===== config.mk =====
export PLATFORM = asap7
export DESIGN_NAME = sequ_serializer_flat
export DESIGN_NICKNAME = d
export VERILOG_FILES = /design/src/rtl/sequ_serializer_pkg.sv /design/src/rtl/sequ_serializer_if.sv /design/src/rtl/sequ_serializer_hold_buf.sv /design/src/rtl/sequ_serializer.sv /design/src/flat_wrapper.sv
export SDC_FILE = /design/constraint.sdc
export NUM_CORES = 1
export LEC_CHECK = 0
export BUFFER_PORTS_ARGS = -buffer_cell BUFx2_ASAP7_75t_R
export CORE_MARGIN = 1
export CORE_UTILIZATION = 30
export CORNER = BC
export DETAILED_ROUTE_END_ITERATION = 8
export GPL_TIMING_DRIVEN = 1
export PLACE_DENSITY_LB_ADDON = 0.05
export SETUP_SLACK_MARGIN = 20.0
export SYNTH_ARGS = -nofsm -noshare
export SYNTH_HDL_FRONTEND = slang
export SYNTH_SLANG_ARGS = --single-unit

===== constraint.sdc =====
# times in ps, capacitances in fF
create_clock -name clk -period 200 [get_ports clk]
set_input_delay 30 -clock clk [delete_from_list [all_inputs] [get_ports clk]]
set_output_delay 30 -clock clk [all_outputs]
set_load 2 [all_outputs]

===== src/rtl/sequ_serializer_pkg.sv =====
// Shared types for the serializer and the downstream sequence detector.
package seq_pkg;

    typedef enum logic {
        IDLE  = 1'b0,
        SHIFT = 1'b1
    } state_e;

    localparam int DEF_WIDTH = 8;
    localparam int CNT_W     = $clog2(DEF_WIDTH);

    function automatic int cnt_w(input int w);
        return (w < 2) ? 1 : $clog2(w);
    endfunction

endpackage


===== src/rtl/sequ_serializer_if.sv =====
// Word-in / bit-out bundle between stimulus source and serializer.
interface sequ_serializer_if #(
    parameter int WIDTH = 8
);
    logic [WIDTH-1:0] din;
    logic             din_valid;
    logic             din_ready;
    logic             enable;
    logic             data_out;
    logic             bit_valid;
    logic             word_start;
    logic             busy;

    modport master (
        output din, din_valid, enable,
        input  din_ready, data_out, bit_valid, word_start, busy
    );

    modport slave (
        input  din, din_valid, enable,
        output din_ready, data_out, bit_valid, word_start, busy
    );
endinterface


===== src/rtl/sequ_serializer_hold_buf.sv =====
// One-entry valid/ready holding register in front of the shifter.
module ser_hold_buf #(
    parameter int WIDTH = 8
) (
    input  logic             clk,
    input  logic             rst,
    input  logic [WIDTH-1:0] in,
    input  logic             in_valid,
    output logic             in_ready,
    output logic [WIDTH-1:0] out,
    output logic             out_valid,
    input  logic             out_pop
);
    logic [WIDTH-1:0] data_q, data_d;
    logic             full_q, full_d;
    logic             accept;

    // Ready depends only on occupancy, so a pop and a push never collide.
    always_comb begin
        accept = in_valid & ~full_q;
        full_d = accept | (full_q & ~out_pop);
        data_d = accept ? in : data_q;
    end

    always_ff @(posedge clk) begin
        if (rst) begin
            data_q <= '0;
            full_q <= 1'b0;
        end else begin
            data_q <= data_d;
            full_q <= full_d;
        end
    end

    assign in_ready  = ~full_q;
    assign out       = data_q;
    assign out_valid = full_q;
endmodule


===== src/rtl/sequ_serializer.sv =====
// Parallel-to-serial bit source with zero-gap word streaming.
module sequ_serializer
    import seq_pkg::*;
#(
    parameter int WIDTH      = 8,
    parameter bit MSB_FIRST  = 1'b1,
    parameter bit IDLE_LEVEL = 1'b0
) (
    input logic               clk,
    input logic               rst,
    sequ_serializer_if.slave  bus
);
    localparam int            CW   = cnt_w(WIDTH);
    localparam logic [CW-1:0] LAST = CW'(WIDTH - 1);

    state_e           state_q, state_d;
    logic [WIDTH-1:0] sh_q, sh_d;
    logic [CW-1:0]    cnt_q, cnt_d;
    logic             dout_q, dout_d;
    logic             bv_q, bv_d;
    logic             ws_q, ws_d;

    logic [WIDTH-1:0] hold_data;
    logic             hold_full;
    logic             hold_pop;

    ser_hold_buf #(
        .WIDTH(WIDTH)
    ) u_hold (
        .clk      (clk),
        .rst      (rst),
        .in       (bus.din),
        .in_valid (bus.din_valid),
        .in_ready (bus.din_ready),
        .out      (hold_data),
        .out_valid(hold_full),
        .out_pop  (hold_pop)
    );

    function automatic logic head(input logic [WIDTH-1:0] w);
        return MSB_FIRST ? w[WIDTH-1] : w[0];
    endfunction

    function automatic logic [WIDTH-1:0] adv(input logic [WIDTH-1:0] w);
        return MSB_FIRST ? {w[WIDTH-2:0], 1'b0} : {1'b0, w[WIDTH-1:1]};
    endfunction

    always_comb begin
        state_d  = state_q;
        sh_d     = sh_q;
        cnt_d    = cnt_q;
        dout_d   = dout_q;
        bv_d     = 1'b0;
        ws_d     = 1'b0;
        hold_pop = 1'b0;
        case (state_q)
            IDLE: begin
                dout_d = IDLE_LEVEL;
                if (hold_full) begin
                    hold_pop = 1'b1;
                    state_d  = SHIFT;
                    sh_d     = hold_data;
                    cnt_d    = '0;
                    dout_d   = head(hold_data);
                    bv_d     = 1'b1;
                    ws_d     = 1'b1;
                end
            end
            SHIFT: begin
                // A paused cycle keeps every register and only drops bit_valid.
                if (bus.enable) begin
                    if (cnt_q == LAST) begin
                        if (hold_full) begin
                            hold_pop = 1'b1;
                            sh_d     = hold_data;
                            cnt_d    = '0;
                            dout_d   = head(hold_data);
                            bv_d     = 1'b1;
                            ws_d     = 1'b1;
                        end else begin
                            state_d = IDLE;
                            cnt_d   = '0;
                            dout_d  = IDLE_LEVEL;
                        end
                    end else begin
                        sh_d   = adv(sh_q);
                        cnt_d  = cnt_q + CW'(1);
                        dout_d = head(adv(sh_q));
                        bv_d   = 1'b1;
                    end
                end
            end
            default: state_d = IDLE;
        endcase
    end

    always_ff @(posedge clk) begin
        if (rst) begin
            state_q <= IDLE;
            sh_q    <= '0;
            cnt_q   <= '0;
            dout_q  <= IDLE_LEVEL;
            bv_q    <= 1'b0;
            ws_q    <= 1'b0;
        end else begin
            state_q <= state_d;
            sh_q    <= sh_d;
            cnt_q   <= cnt_d;
            dout_q  <= dout_d;
            bv_q    <= bv_d;
            ws_q    <= ws_d;
        end
    end

    assign bus.data_out   = dout_q;
    assign bus.bit_valid  = bv_q;
    assign bus.word_start = ws_q;
    assign bus.busy       = hold_full | (state_q == SHIFT);
endmodule


===== src/flat_wrapper.sv =====
// flat-port wrapper written by rule: the top's interface ports become plain ports
module sequ_serializer_flat import seq_pkg::*;
#(
    parameter int WIDTH      = 8,
    parameter bit MSB_FIRST  = 1'b1,
    parameter bit IDLE_LEVEL = 1'b0
)
  (clk, rst, bus_din, bus_din_valid, bus_enable, bus_din_ready, bus_data_out, bus_bit_valid, bus_word_start, bus_busy);
  sequ_serializer_if #(.WIDTH(WIDTH)) bus_i ();
  input logic clk;
  input logic rst;
  input wire logic [$bits(bus_i.din)-1:0] bus_din;
  input wire logic [$bits(bus_i.din_valid)-1:0] bus_din_valid;
  input wire logic [$bits(bus_i.enable)-1:0] bus_enable;
  output wire logic [$bits(bus_i.din_ready)-1:0] bus_din_ready;
  output wire logic [$bits(bus_i.data_out)-1:0] bus_data_out;
  output wire logic [$bits(bus_i.bit_valid)-1:0] bus_bit_valid;
  output wire logic [$bits(bus_i.word_start)-1:0] bus_word_start;
  output wire logic [$bits(bus_i.busy)-1:0] bus_busy;
  assign bus_i.din = bus_din;
  assign bus_i.din_valid = bus_din_valid;
  assign bus_i.enable = bus_enable;
  assign bus_din_ready = bus_i.din_ready;
  assign bus_data_out = bus_i.data_out;
  assign bus_bit_valid = bus_i.bit_valid;
  assign bus_word_start = bus_i.word_start;
  assign bus_busy = bus_i.busy;
  sequ_serializer #(.WIDTH(WIDTH), .MSB_FIRST(MSB_FIRST), .IDLE_LEVEL(IDLE_LEVEL)) u_core (.clk(clk), .rst(rst), .bus(bus_i));
endmodule

==> impl_summary.txt, run 1 <==
----------------------------------------------------
[Logic synthesis]
  Portion of the post-synthesis area used by sequential elements ... 43.3%
  Commonest cells in the netlist ... DFFHQNx1, INVx1, NAND2x1, OA211x2, AO221x1
  Yosys top cell area share ... 43.3%
  Count of state elements after synthesis ... 23
  Cell taking the most area after synthesis ... DFFHQNx1
  Combined area of all synthesized cells ... 15.5 um^2
  Most common flop cell mapped by yosys ... DFFHQNx1
  Count of different cell masters after synthesis ... 28
  Share of flip-flops with an asynchronous set or reset ... 0%
  Mean Syn Cell Area ... 0.135 um^2
  Ys Warns ... 1
  Synthesized instance count ... 115
  Cells taking the most area after synthesis ... DFFHQNx1, NAND2x1, OA211x2
  Post-Syn Nets ... 127

[Worst setup path]
  Slowest cell delay on critical path ... 53 ps
  Setup crit end kind ... register
  List of cells traversed by the critical path ... BUFx3 -> NOR2x2 -> AO211x2 -> AO221x1 -> AND3x2
  Top cell family by delay on the critical path ... compound AO/OA/AOI/OAI gates
  Slowest library cell on the worst path ... DFFHQNx2
  Arrival time at the worst endpoint ... 199 ps
  Startpoint kind of the worst setup timing path ... register
  Worst path buffer plus inverter count ... 1
  Data required, critical path ... 228 ps
  Class of the most critical setup path ... reg -> reg
  Register-to-Register Setup Slack ... 29 ps
  Max Fanout on Critical Path ... 14

[Pwr]
  Sequential Power Share ... 56.2%
  Combinational share of power ... 21.1%
  Share of total power in the clock network ... 22.7%
  Pwr dens ... 19600 nW/um^2
  Sw Share ... 28.5%
  Switch Pwr ... 0.000102 W
  Internal power consumption ... 0.000255 W
  Overall Power ... 0.000357 W
  Lkg Pwr ... 9.90 nW
  Worst VDD drop ... 2.72 mV

[Detailed routing]
  Final ANT Viol Nets ... 0
  DR WL/cell ... 1.37 um
  Number of vias in the routed layout ... 991
  Routed via count divided by cell count ... 5.36
  DRC errors left ... 0
  Detailed Routing Iterations Pass 1 ... 3
  Highest layer used for signal routing ... M5
  M2 WL ... 115 um
  Number of DRC markers in iteration 0 ... 24
  Total Wirelength ... 254 um
  WL M4 ... 15 um
  Total length of routed M3 wires ... 114 um

[Final layout]
  Growth of design area from synthesis to finish ... 17.3%
  Final net count ... 146
  Ratio of cells with drive above 1 in the final layout ... 36.8%
  Total of fill cells in the finished design ... 254
  Total inserted antenna cells ... 0

[Floorplanning]
  Die extent in y ... 9.19 um
  Die area ... 84.4 um^2
  Number of rows created at floorplan ... 26
  Width of the die ... 9.19 um
  Initial Utilization ... 31.0%
  Number of placed I/O pins ... 17
  Std-Cell Core Area ... 50.0 um^2

[STA]
  Post-layout minimum cycle time ... 171 ps
  Final hold slack ... 5.09 ps
  Setup tns final ... 0 ps
  Clock Skews ... 2.74 ps
  Final count of pins violating max slew ... 0
  Setup violation total in the final timing report ... 0
  Fin. Hold Viols ... 0
  Min setup slack post-route ... 28.7 ps
  Final period util ... 85.6%
  Setup repair after global routing missed its margin ... false
  Slew HR ... 72.4%
  Maximum operating frequency ... 5840 MHz
  Actual transition at the worst max-transition pin ... 88.4 ps

[GRT]
  Total track usage ... 3.97%
  Remaining Overflow, GRT ... 0
  Number of global-route vias before repair ... 952
  Pin count of the biggest net entering global routing ... 20
  First-pass GRT wire length ... 431 um

[Place]
  Estimated wirelength of the detail-placed design ... 181 um
  PortBufs ... 16
  Weighted congestion at the end of routability-driven global placement ... 0.497
  Minimum setup slack after placement ... 31.3 ps

[CTS]
  Skew-Pair Late Insertion Delay ... 36 ps
  Num Clock Sinks ... 23
  TritonCTS Buffers ... 3
  TritonCTS clock tree ... built
  H-tree levels ... 1
  Clock Tree Buf Depth ... 2
  Library cell used as clock root buffer ... BUFx2
  Cts-stage hold buffer count ... 0
  Clock transition time at the flip-flop clock pins of the worst setup and hold paths ... 29 ps

[Flow run]
  Number of maximum-capacitance constraint violations ... 0

[Status]
  Status ... complete, no violations

[Worst hold path]
  Type of the tightest min-delay check ... in -> reg

----------------------------------------------------
-- final timing paths --
| check | from | end | cells after the start |
|---|---|---|---|
| min reg2reg | u_core.sh_q[3]$_SDFFE_PP0P_ | u_core.sh_q[3]$_SDFFE_PP0P_ | 2 |
| min | rst | u_core.state_q$_SDFF_PP0_ | 2 |
| max reg2reg | u_core.state_q$_SDFF_PP0_ | u_core.sh_q[5]$_SDFFE_PP0P_ | 5 |
| max | u_core.state_q$_SDFF_PP0_ | u_core.sh_q[5]$_SDFFE_PP0P_ | 5 |
-- cells in the final DEF, fill, tap and decap left out, types with 3 or more instances in the layout --
cell      instances
INVx1            23
DFFHQNx1         22
AND3x1            5
BUFx3             5
AO221x1           7
NAND2x1          15
BUFx2            20
NOR2x1            3
OA211x2           9
-- timing repair --
item / 4_1_cts / 5_1_grt
setup endpoints to repair: 1 / 1
gates resized for setup: 1 / 0
setup buffers: 0 / 2
cloned: 0 / 0
-- routing by layer --
metal	global-route usage (%)	vias to the layer above
M1	-	418
M2	9.18	530
M3	7.06	31
M4	1.63	12
M5	1.60	0
M6	0	0
M7	0	-
-- power groups by stage --
stage               Clock (W)  Combinational (W)  Sequential [W]
floorplan                   0          0.0000653        0.000205
global placement            0          0.0000730        0.000208
detailed placement          0          0.0000730        0.000208
CTS                 0.0000828          0.0000734        0.000201
global route        0.0000883          0.0000791        0.000202
finish              0.0000810          0.0000752        0.000201
-- registers in the layout, indices dropped and copies added (netlist names) --
signal,count
u_core.cnt_q,3
u_core.bus.data_out,1
u_core.bus.bit_valid,1
u_core.state_q,1
u_core.u_hold.out,8
u_core.u_hold.out_valid,1
u_core.sh_q,7
u_core.bus.word_start,1
-- cells by family (layout without fill, tap and decap cells) --
logic type / count (synthesis) / count (layout) / share of synthesized area [%]
AND/OR/NAND/NOR: 34 / 34 / 21.9
buffers and inverters: 30 / 48 / 11.3
AO/OA/AOI/OAI: 27 / 27 / 22.5
flip-flops: 23 / 23 / 43.3
XOR/XNOR: 1 / 1 / 1.03
-- per-stage QoR --
step | instance area, um^2 | util [%] | cells
floorplan | 15.5 | - | 115
global placement | 17.7 | 35.4 | 179
detailed placement | 17.7 | 35.4 | 179
CTS | 18.0 | 36.0 | 183
global route | 18.2 | 36.3 | 185
finish | 18.2 | 36.3 | 185
-- cell type report --
cell class                 count  area [um^2]  area share, %
timing repair buffer          21         1.60           8.82
inverter                      23         1.01           5.53
tap                           52         1.52           8.34
multi-input combinational     62         7.04           38.7
clock buffer                   4        0.292           1.60
sequential                    23         6.72           37.0
No activity file was read; power rests on OpenSTA's default activity.
==> run 2, diff against run 1 <==
Settings changed: CORE_UTILIZATION 30 to 51.
==> run 2 against run 1 <==
Clock skew shrank 0.37 ps. Worst hold slack got worse by 0.13 ps. Via count decreased by 2.4%. Utilization up 24 points. Routed wire length is 8.7% lower. Final cell count fell by 7.0%. First-iteration DRC count grew 110%. Non-clock buffer count decreased by 1. Critical endpoint unchanged. Largest power group unchanged.
==> impl_summary.txt, run 2 (synthesis gave the netlist of run 1 again) <==
----------------------------------------------------
[Worst setup path]
  Top cell family by delay on the critical path ... compound AO/OA/AOI/OAI gates
  Worst path buffer plus inverter count ... 0
  Slowest library cell on the worst path ... DFFHQNx1
  Data required, critical path ... 228 ps
  Startpoint kind of the worst setup timing path ... register
  List of cells traversed by the critical path ... NOR3x2 -> AO211x2 -> AO221x1 -> AND3x2
  Launching element of the worst setup path ... u_core.cnt_q[1]$_SDFFE_PP0P_
  Arrival time at the worst endpoint ... 196 ps
  Class of the most critical setup path ... reg -> reg
  Crit. path cell count ... 4
  FF-to-FF path depth ... 4
  Max Fanout on Critical Path ... 14
  Slowest cell delay on critical path ... 58 ps
  Setup crit end kind ... register
  Crit Reg-Reg Startpoint ... u_core.cnt_q[1]$_SDFFE_PP0P_

[CTS]
  TritonCTS clock tree ... built
  TritonCTS Buffers ... 3
  Num Clock Sinks ... 23
  Clock transition time at the flip-flop clock pins of the worst setup and hold paths ... 28 ps
  Skew-Pair Late Insertion Delay ... 36 ps
  H-tree levels ... 1
  Clock Tree Buf Depth ... 2
  Library cell used as clock root buffer ... BUFx2

[Final layout]
  Total of fill cells in the finished design ... 182
  Highest-count cells in the layout ignoring fill and taps ... INVx1, DFFHQNx1, BUFx2
  Commonest non-fill, non-tap cell in the layout ... INVx1
  Total inserted antenna cells ... 0
  Final net count ... 145
  Growth of design area from synthesis to finish ... 14.9%
  Ratio of cells with drive above 1 in the final layout ... 36.4%
  Number of flip-flops under the largest register name ... 8

[Floorplanning]
  Die extent in y ... 7.51 um
  Width of the die ... 7.51 um
  Number of rows created at floorplan ... 20
  Number of placed I/O pins ... 17
  Std-Cell Core Area ... 29.5 um^2
  Initial Utilization ... 52.6%
  Die area ... 56.4 um^2

[Detailed routing]
  Number of vias in the routed layout ... 967
  DRC errors left ... 0
  DR WL/cell ... 1.35 um
  Detailed Routing Iterations Pass 1 ... 2
  Routed via count divided by cell count ... 5.62
  Total Wirelength ... 232 um
  Final ANT Viol Nets ... 0
  Number of DRC markers in iteration 0 ... 50

[GRT]
  First-pass GRT wire length ... 404 um
  Number of global-route vias before repair ... 992
  Total track usage ... 5.46%
  Pin count of the biggest net entering global routing ... 20
  Remaining Overflow, GRT ... 0

[Place]
  Weighted congestion at the end of routability-driven global placement ... 0.503
  Estimated wirelength of the detail-placed design ... 168 um
  PortBufs ... 16

[STA]
  Final hold slack ... 4.96 ps
  Setup violation total in the final timing report ... 0
  Setup tns final ... 0 ps
  Post-layout minimum cycle time ... 168 ps
  Clock Skews ... 2.37 ps
  Final count of pins violating max slew ... 0
  Slew HR ... 73.2%
  Setup repair after global routing missed its margin ... false
  Fin. Hold Viols ... 0
  Actual transition at the worst max-transition pin ... 85.7 ps
  Final period util ... 83.9%
  Maximum operating frequency ... 5960 MHz

[Worst hold path]
  Type of the tightest min-delay check ... in -> reg
  Origin of the worst min-delay path ... rst
  Worst Hold Depth ... 2

[Pwr]
  Worst VDD drop ... 8.40 mV
  Pwr dens ... 20000 nW/um^2
  Lkg Pwr ... 9.90 nW

[Flow run]
  Number of maximum-capacitance constraint violations ... 0

[Status]
  Status ... complete, no violations

----------------------------------------------------
[run 2: cell count changes in the layout (fill, tap and decap cells not counted), sizes merged]
cell  before  now
BUF       25   24
[run 2: routing by layer]
metal  track usage, %  vias to the layer above  routed length (um)
M6                  0                        0                   0
M1                  -                      416                   -
M5               2.28                        0                   7
M3               10.2                       37                 106
M7                  0                        -                   0
M4               2.37                       13                  18
M2               12.0                      501                  99
[run 2: area by class of cell]
| type | count | area [um^2] | share of cell area [%] |
|---|---|---|---|
| timing repair buffer | 20 | 1.57 | 8.85 |
| sequential | 23 | 6.72 | 37.8 |
| clock buffer | 4 | 0.292 | 1.64 |
| multi-input combinational | 62 | 7.04 | 39.6 |
| tap | 40 | 1.17 | 6.55 |
| inverter | 23 | 1.01 | 5.65 |
[run 2: what timing repair did]
| item | 4_1_cts | 5_1_grt |
|---|---|---|
| hold buffers | 0 | 0 |
| setup buffers | 2 | 0 |
| endpoints found under the setup margin | 1 | 0 |
| gates resized for setup | 1 | 0 |
[run 2: worst paths after layout]
path / slack [ps] / to
max: 32 / u_core.sh_q[5]$_SDFFE_PP0P_
min: 5 / u_core.state_q$_SDFF_PP0_
max reg2reg: 32 / u_core.sh_q[5]$_SDFFE_PP0P_
min reg2reg: 47 / u_core.sh_q[3]$_SDFFE_PP0P_
[run 2: per-stage QoR]
stage / area (um^2) / util [%] / worst slack [ps] / cells / total power, W
2_1_floorplan: 15.5 / - / 31.8 / 115 / 0.000270
3_3_place_gp: 17.3 / 58.6 / 30.6 / 166 / 0.000279
3_5_place_dp: 17.3 / 58.6 / 29.1 / 166 / 0.000279
4_1_cts: 17.8 / 60.4 / 32.2 / 172 / 0.000356
5_1_grt: 17.8 / 60.4 / 27.0 / 172 / 0.000365
6_report: 17.8 / 60.4 / 32.1 / 172 / 0.000355
[run 2: power breakdown]
| group | internal (W) | total, W | switching (W) |
|---|---|---|---|
| Sequential | 0.000190 | 0.000201 | 0.0000103 |
| Combinational | 0.0000379 | 0.0000746 | 0.0000367 |
| Clock | 0.0000269 | 0.0000801 | 0.0000532 |
| Total | 0.000255 | 0.000355 | 0.000100 |
[run 2: worst register-to-register path, delay by kind of cell, from the launching register on]
kind,cells,stage delay (ps)
simple gates,2,39
flops,1,58
compound gates,2,64
==> run 3, diff against run 2 <==
Settings changed: CORE_UTILIZATION 51 to 50.
Clock period 200 ps to 140 ps, I/O delays scaled along.
==> run 3 against run 2 <==
The flow now finishes with violations (negative setup slack). Highest routed layer unchanged. Sequential cell count did not move. Total power rose by 67%. Sequential power rose by 42%. Largest cell class unchanged. Clock-buffer cell count did not move. Global-route usage rose by 0.84 points. Die area rose by 1.5%. Non-clock buffer count rose by 18. First-iteration DRC count fell by 26%. Critical path type is now reg -> out. Cell area rose by 17%. Final cell count rose by 12%. Sequential share of layout area fell by 5.3 points. Worst hold slack got worse by 3.2 ps.
==> impl_summary.txt, run 3 (synthesis gave the netlist of run 1 again) <==
----------------------------------------------------
[Pwr]
  Pwr dens ... 28500 nW/um^2
  Lkg Pwr ... 13.2 nW
  Overall Power ... 0.000592 W
  Worst VDD drop ... 19.5 mV

[STA]
  Clock Skews ... 2.72 ps
  Fin. Hold Viols ... 0
  Setup violation total in the final timing report ... 10
  Actual transition at the worst max-transition pin ... 32.0 ps
  Setup tns final ... -84.5 ps
  Min setup slack post-route ... -12.8 ps
  Final period util ... 109%
  Slew HR ... 90.0%
  Final count of pins violating max slew ... 0
  Maximum operating frequency ... 6540 MHz
  Setup repair after global routing missed its margin ... true
  Post-layout minimum cycle time ... 153 ps

[Detailed routing]
  DR WL/cell ... 1.43 um
  Number of vias in the routed layout ... 1105
  Routed via count divided by cell count ... 5.73
  Number of DRC markers in iteration 0 ... 37
  Final ANT Viol Nets ... 0
  DRC errors left ... 0
  Total Wirelength ... 276 um
  Detailed Routing Iterations Pass 1 ... 4

[Flow run]
  Number of maximum-capacitance constraint violations ... 0

[GRT]
  First-pass GRT wire length ... 470 um
  Total track usage ... 6.30%
  Pin count of the biggest net entering global routing ... 20
  Remaining Overflow, GRT ... 0
  Number of global-route vias before repair ... 1111

[Floorplanning]
  Die extent in y ... 7.57 um
  Number of placed I/O pins ... 17
  Std-Cell Core Area ... 29.7 um^2
  Width of the die ... 7.57 um
  Die area ... 57.3 um^2
  Initial Utilization ... 52.1%
  Number of rows created at floorplan ... 20

[Worst setup path]
  Slowest library cell on the worst path ... DFFHQNx2
  Worst path buffer plus inverter count ... 3
  List of cells traversed by the critical path ... AND2x4 -> BUFx6f -> INVx4 -> BUFx6f
  Setup crit end kind ... output pin
  Startpoint kind of the worst setup timing path ... register
  Max Fanout on Critical Path ... 2
  Most frequent cell on the critical path ... BUFx6f
  Class of the most critical setup path ... reg -> out
  Data required, critical path ... 119 ps
  Top cell family by delay on the critical path ... flip-flops
  Slowest cell delay on critical path ... 48 ps
  Arrival time at the worst endpoint ... 132 ps

[Place]
  PortBufs ... 16
  Minimum setup slack after placement ... -18.9 ps
  Estimated wirelength of the detail-placed design ... 175 um
  Weighted congestion at the end of routability-driven global placement ... 0.481

[CTS]
  Clock transition time at the flip-flop clock pins of the worst setup and hold paths ... 29 ps
  Num Clock Sinks ... 23
  Clock Tree Buf Depth ... 2
  Skew-Pair Late Insertion Delay ... 36 ps
  TritonCTS clock tree ... built
  TritonCTS Buffers ... 3
  Library cell used as clock root buffer ... BUFx2
  H-tree levels ... 1

[Worst hold path]
  Type of the tightest min-delay check ... in -> reg

[Status]
  Violated checks ... negative setup slack
  Status ... finished, violations left

[Final layout]
  Highest-count cells in the layout ignoring fill and taps ... INVx1, DFFHQNx1, BUFx3
  Final net count ... 166
  Number of flip-flops under the largest register name ... 8
  Growth of design area from synthesis to finish ... 34.0%
  Ratio of cells with drive above 1 in the final layout ... 47.7%
  Total inserted antenna cells ... 0

----------------------------------------------------
run 3: cell count changes in the layout (fill, tap and decap cells not counted), sizes merged:
cell / before / now
AO211: 1 / 2
BUF: 24 / 42
NAND2: 16 / 18
run 3: area by class of cell:
type	count	area, um^2
flip-flops and latches	23	6.74
multi-input cells	65	7.58
fillers	145	8.98
well taps	40	1.17
inverters	23	1.08
repair buffers	38	3.75
clock buffers	4	0.452
run 3: timing repair:
item	CTS	global route
pin swaps	12	4
hold buffers	0	0
setup buffers	8	3
gates cloned	3	0
gates resized for setup	21	4
setup endpoints to repair	24	28
run 3: report_power, final:
part           internal (W)  switching [W]
combinational     0.0000840      0.0000656
sequential         0.000272      0.0000135
clock             0.0000779      0.0000792
total              0.000434       0.000158
run 3: stage by stage:
step	hold slack [ps]	cells	instance area, um^2	util [%]
5_1_grt	0.219	193	20.8	69.8
3_5_place_dp	43.5	175	18.1	61.0
2_1_floorplan	32.1	115	15.6	-
6_report	1.79	193	20.8	69.8
3_3_place_gp	43.4	175	18.1	61.0
4_1_cts	1.90	190	20.3	68.4
run 3: worst paths after layout:
path / startpoint / end / slack (ps) / cells past startpoint
max reg2reg: u_core.state_q$_SDFF_PP0_ / u_core.cnt_q[2]$_SDFFE_PP0P_ / -11 / 6
min: bus_din[1] / u_core.u_hold.out[1]$_SDFFE_PP0P_ / 2 / 2
min reg2reg: u_core.sh_q[3]$_SDFFE_PP0P_ / u_core.sh_q[3]$_SDFFE_PP0P_ / 47 / 2
max: u_core.state_q$_SDFF_PP0_ / bus_busy / -13 / 4
run 3: worst reg2reg max path: cells and delay by family (launching register included):
family / cells / stage delay (ps)
AO/OA/AOI/OAI: 1 / 21
buffers and inverters: 3 / 41
flip-flops: 1 / 47
AND/OR/NAND/NOR: 2 / 37
run 3: metal layers:
| metal | wire length [um] | GRT usage (%) | vias up |
|---|---|---|---|
| M6 | 0 | 0 | 0 |
| M7 | 0 | 0 | - |
| M3 | 140 | 13.7 | 54 |
| M2 | 107 | 13.0 | 578 |
| M4 | 22 | 2.21 | 10 |
| M5 | 6 | 1.60 | 0 |
| M1 | - | - | 463 |
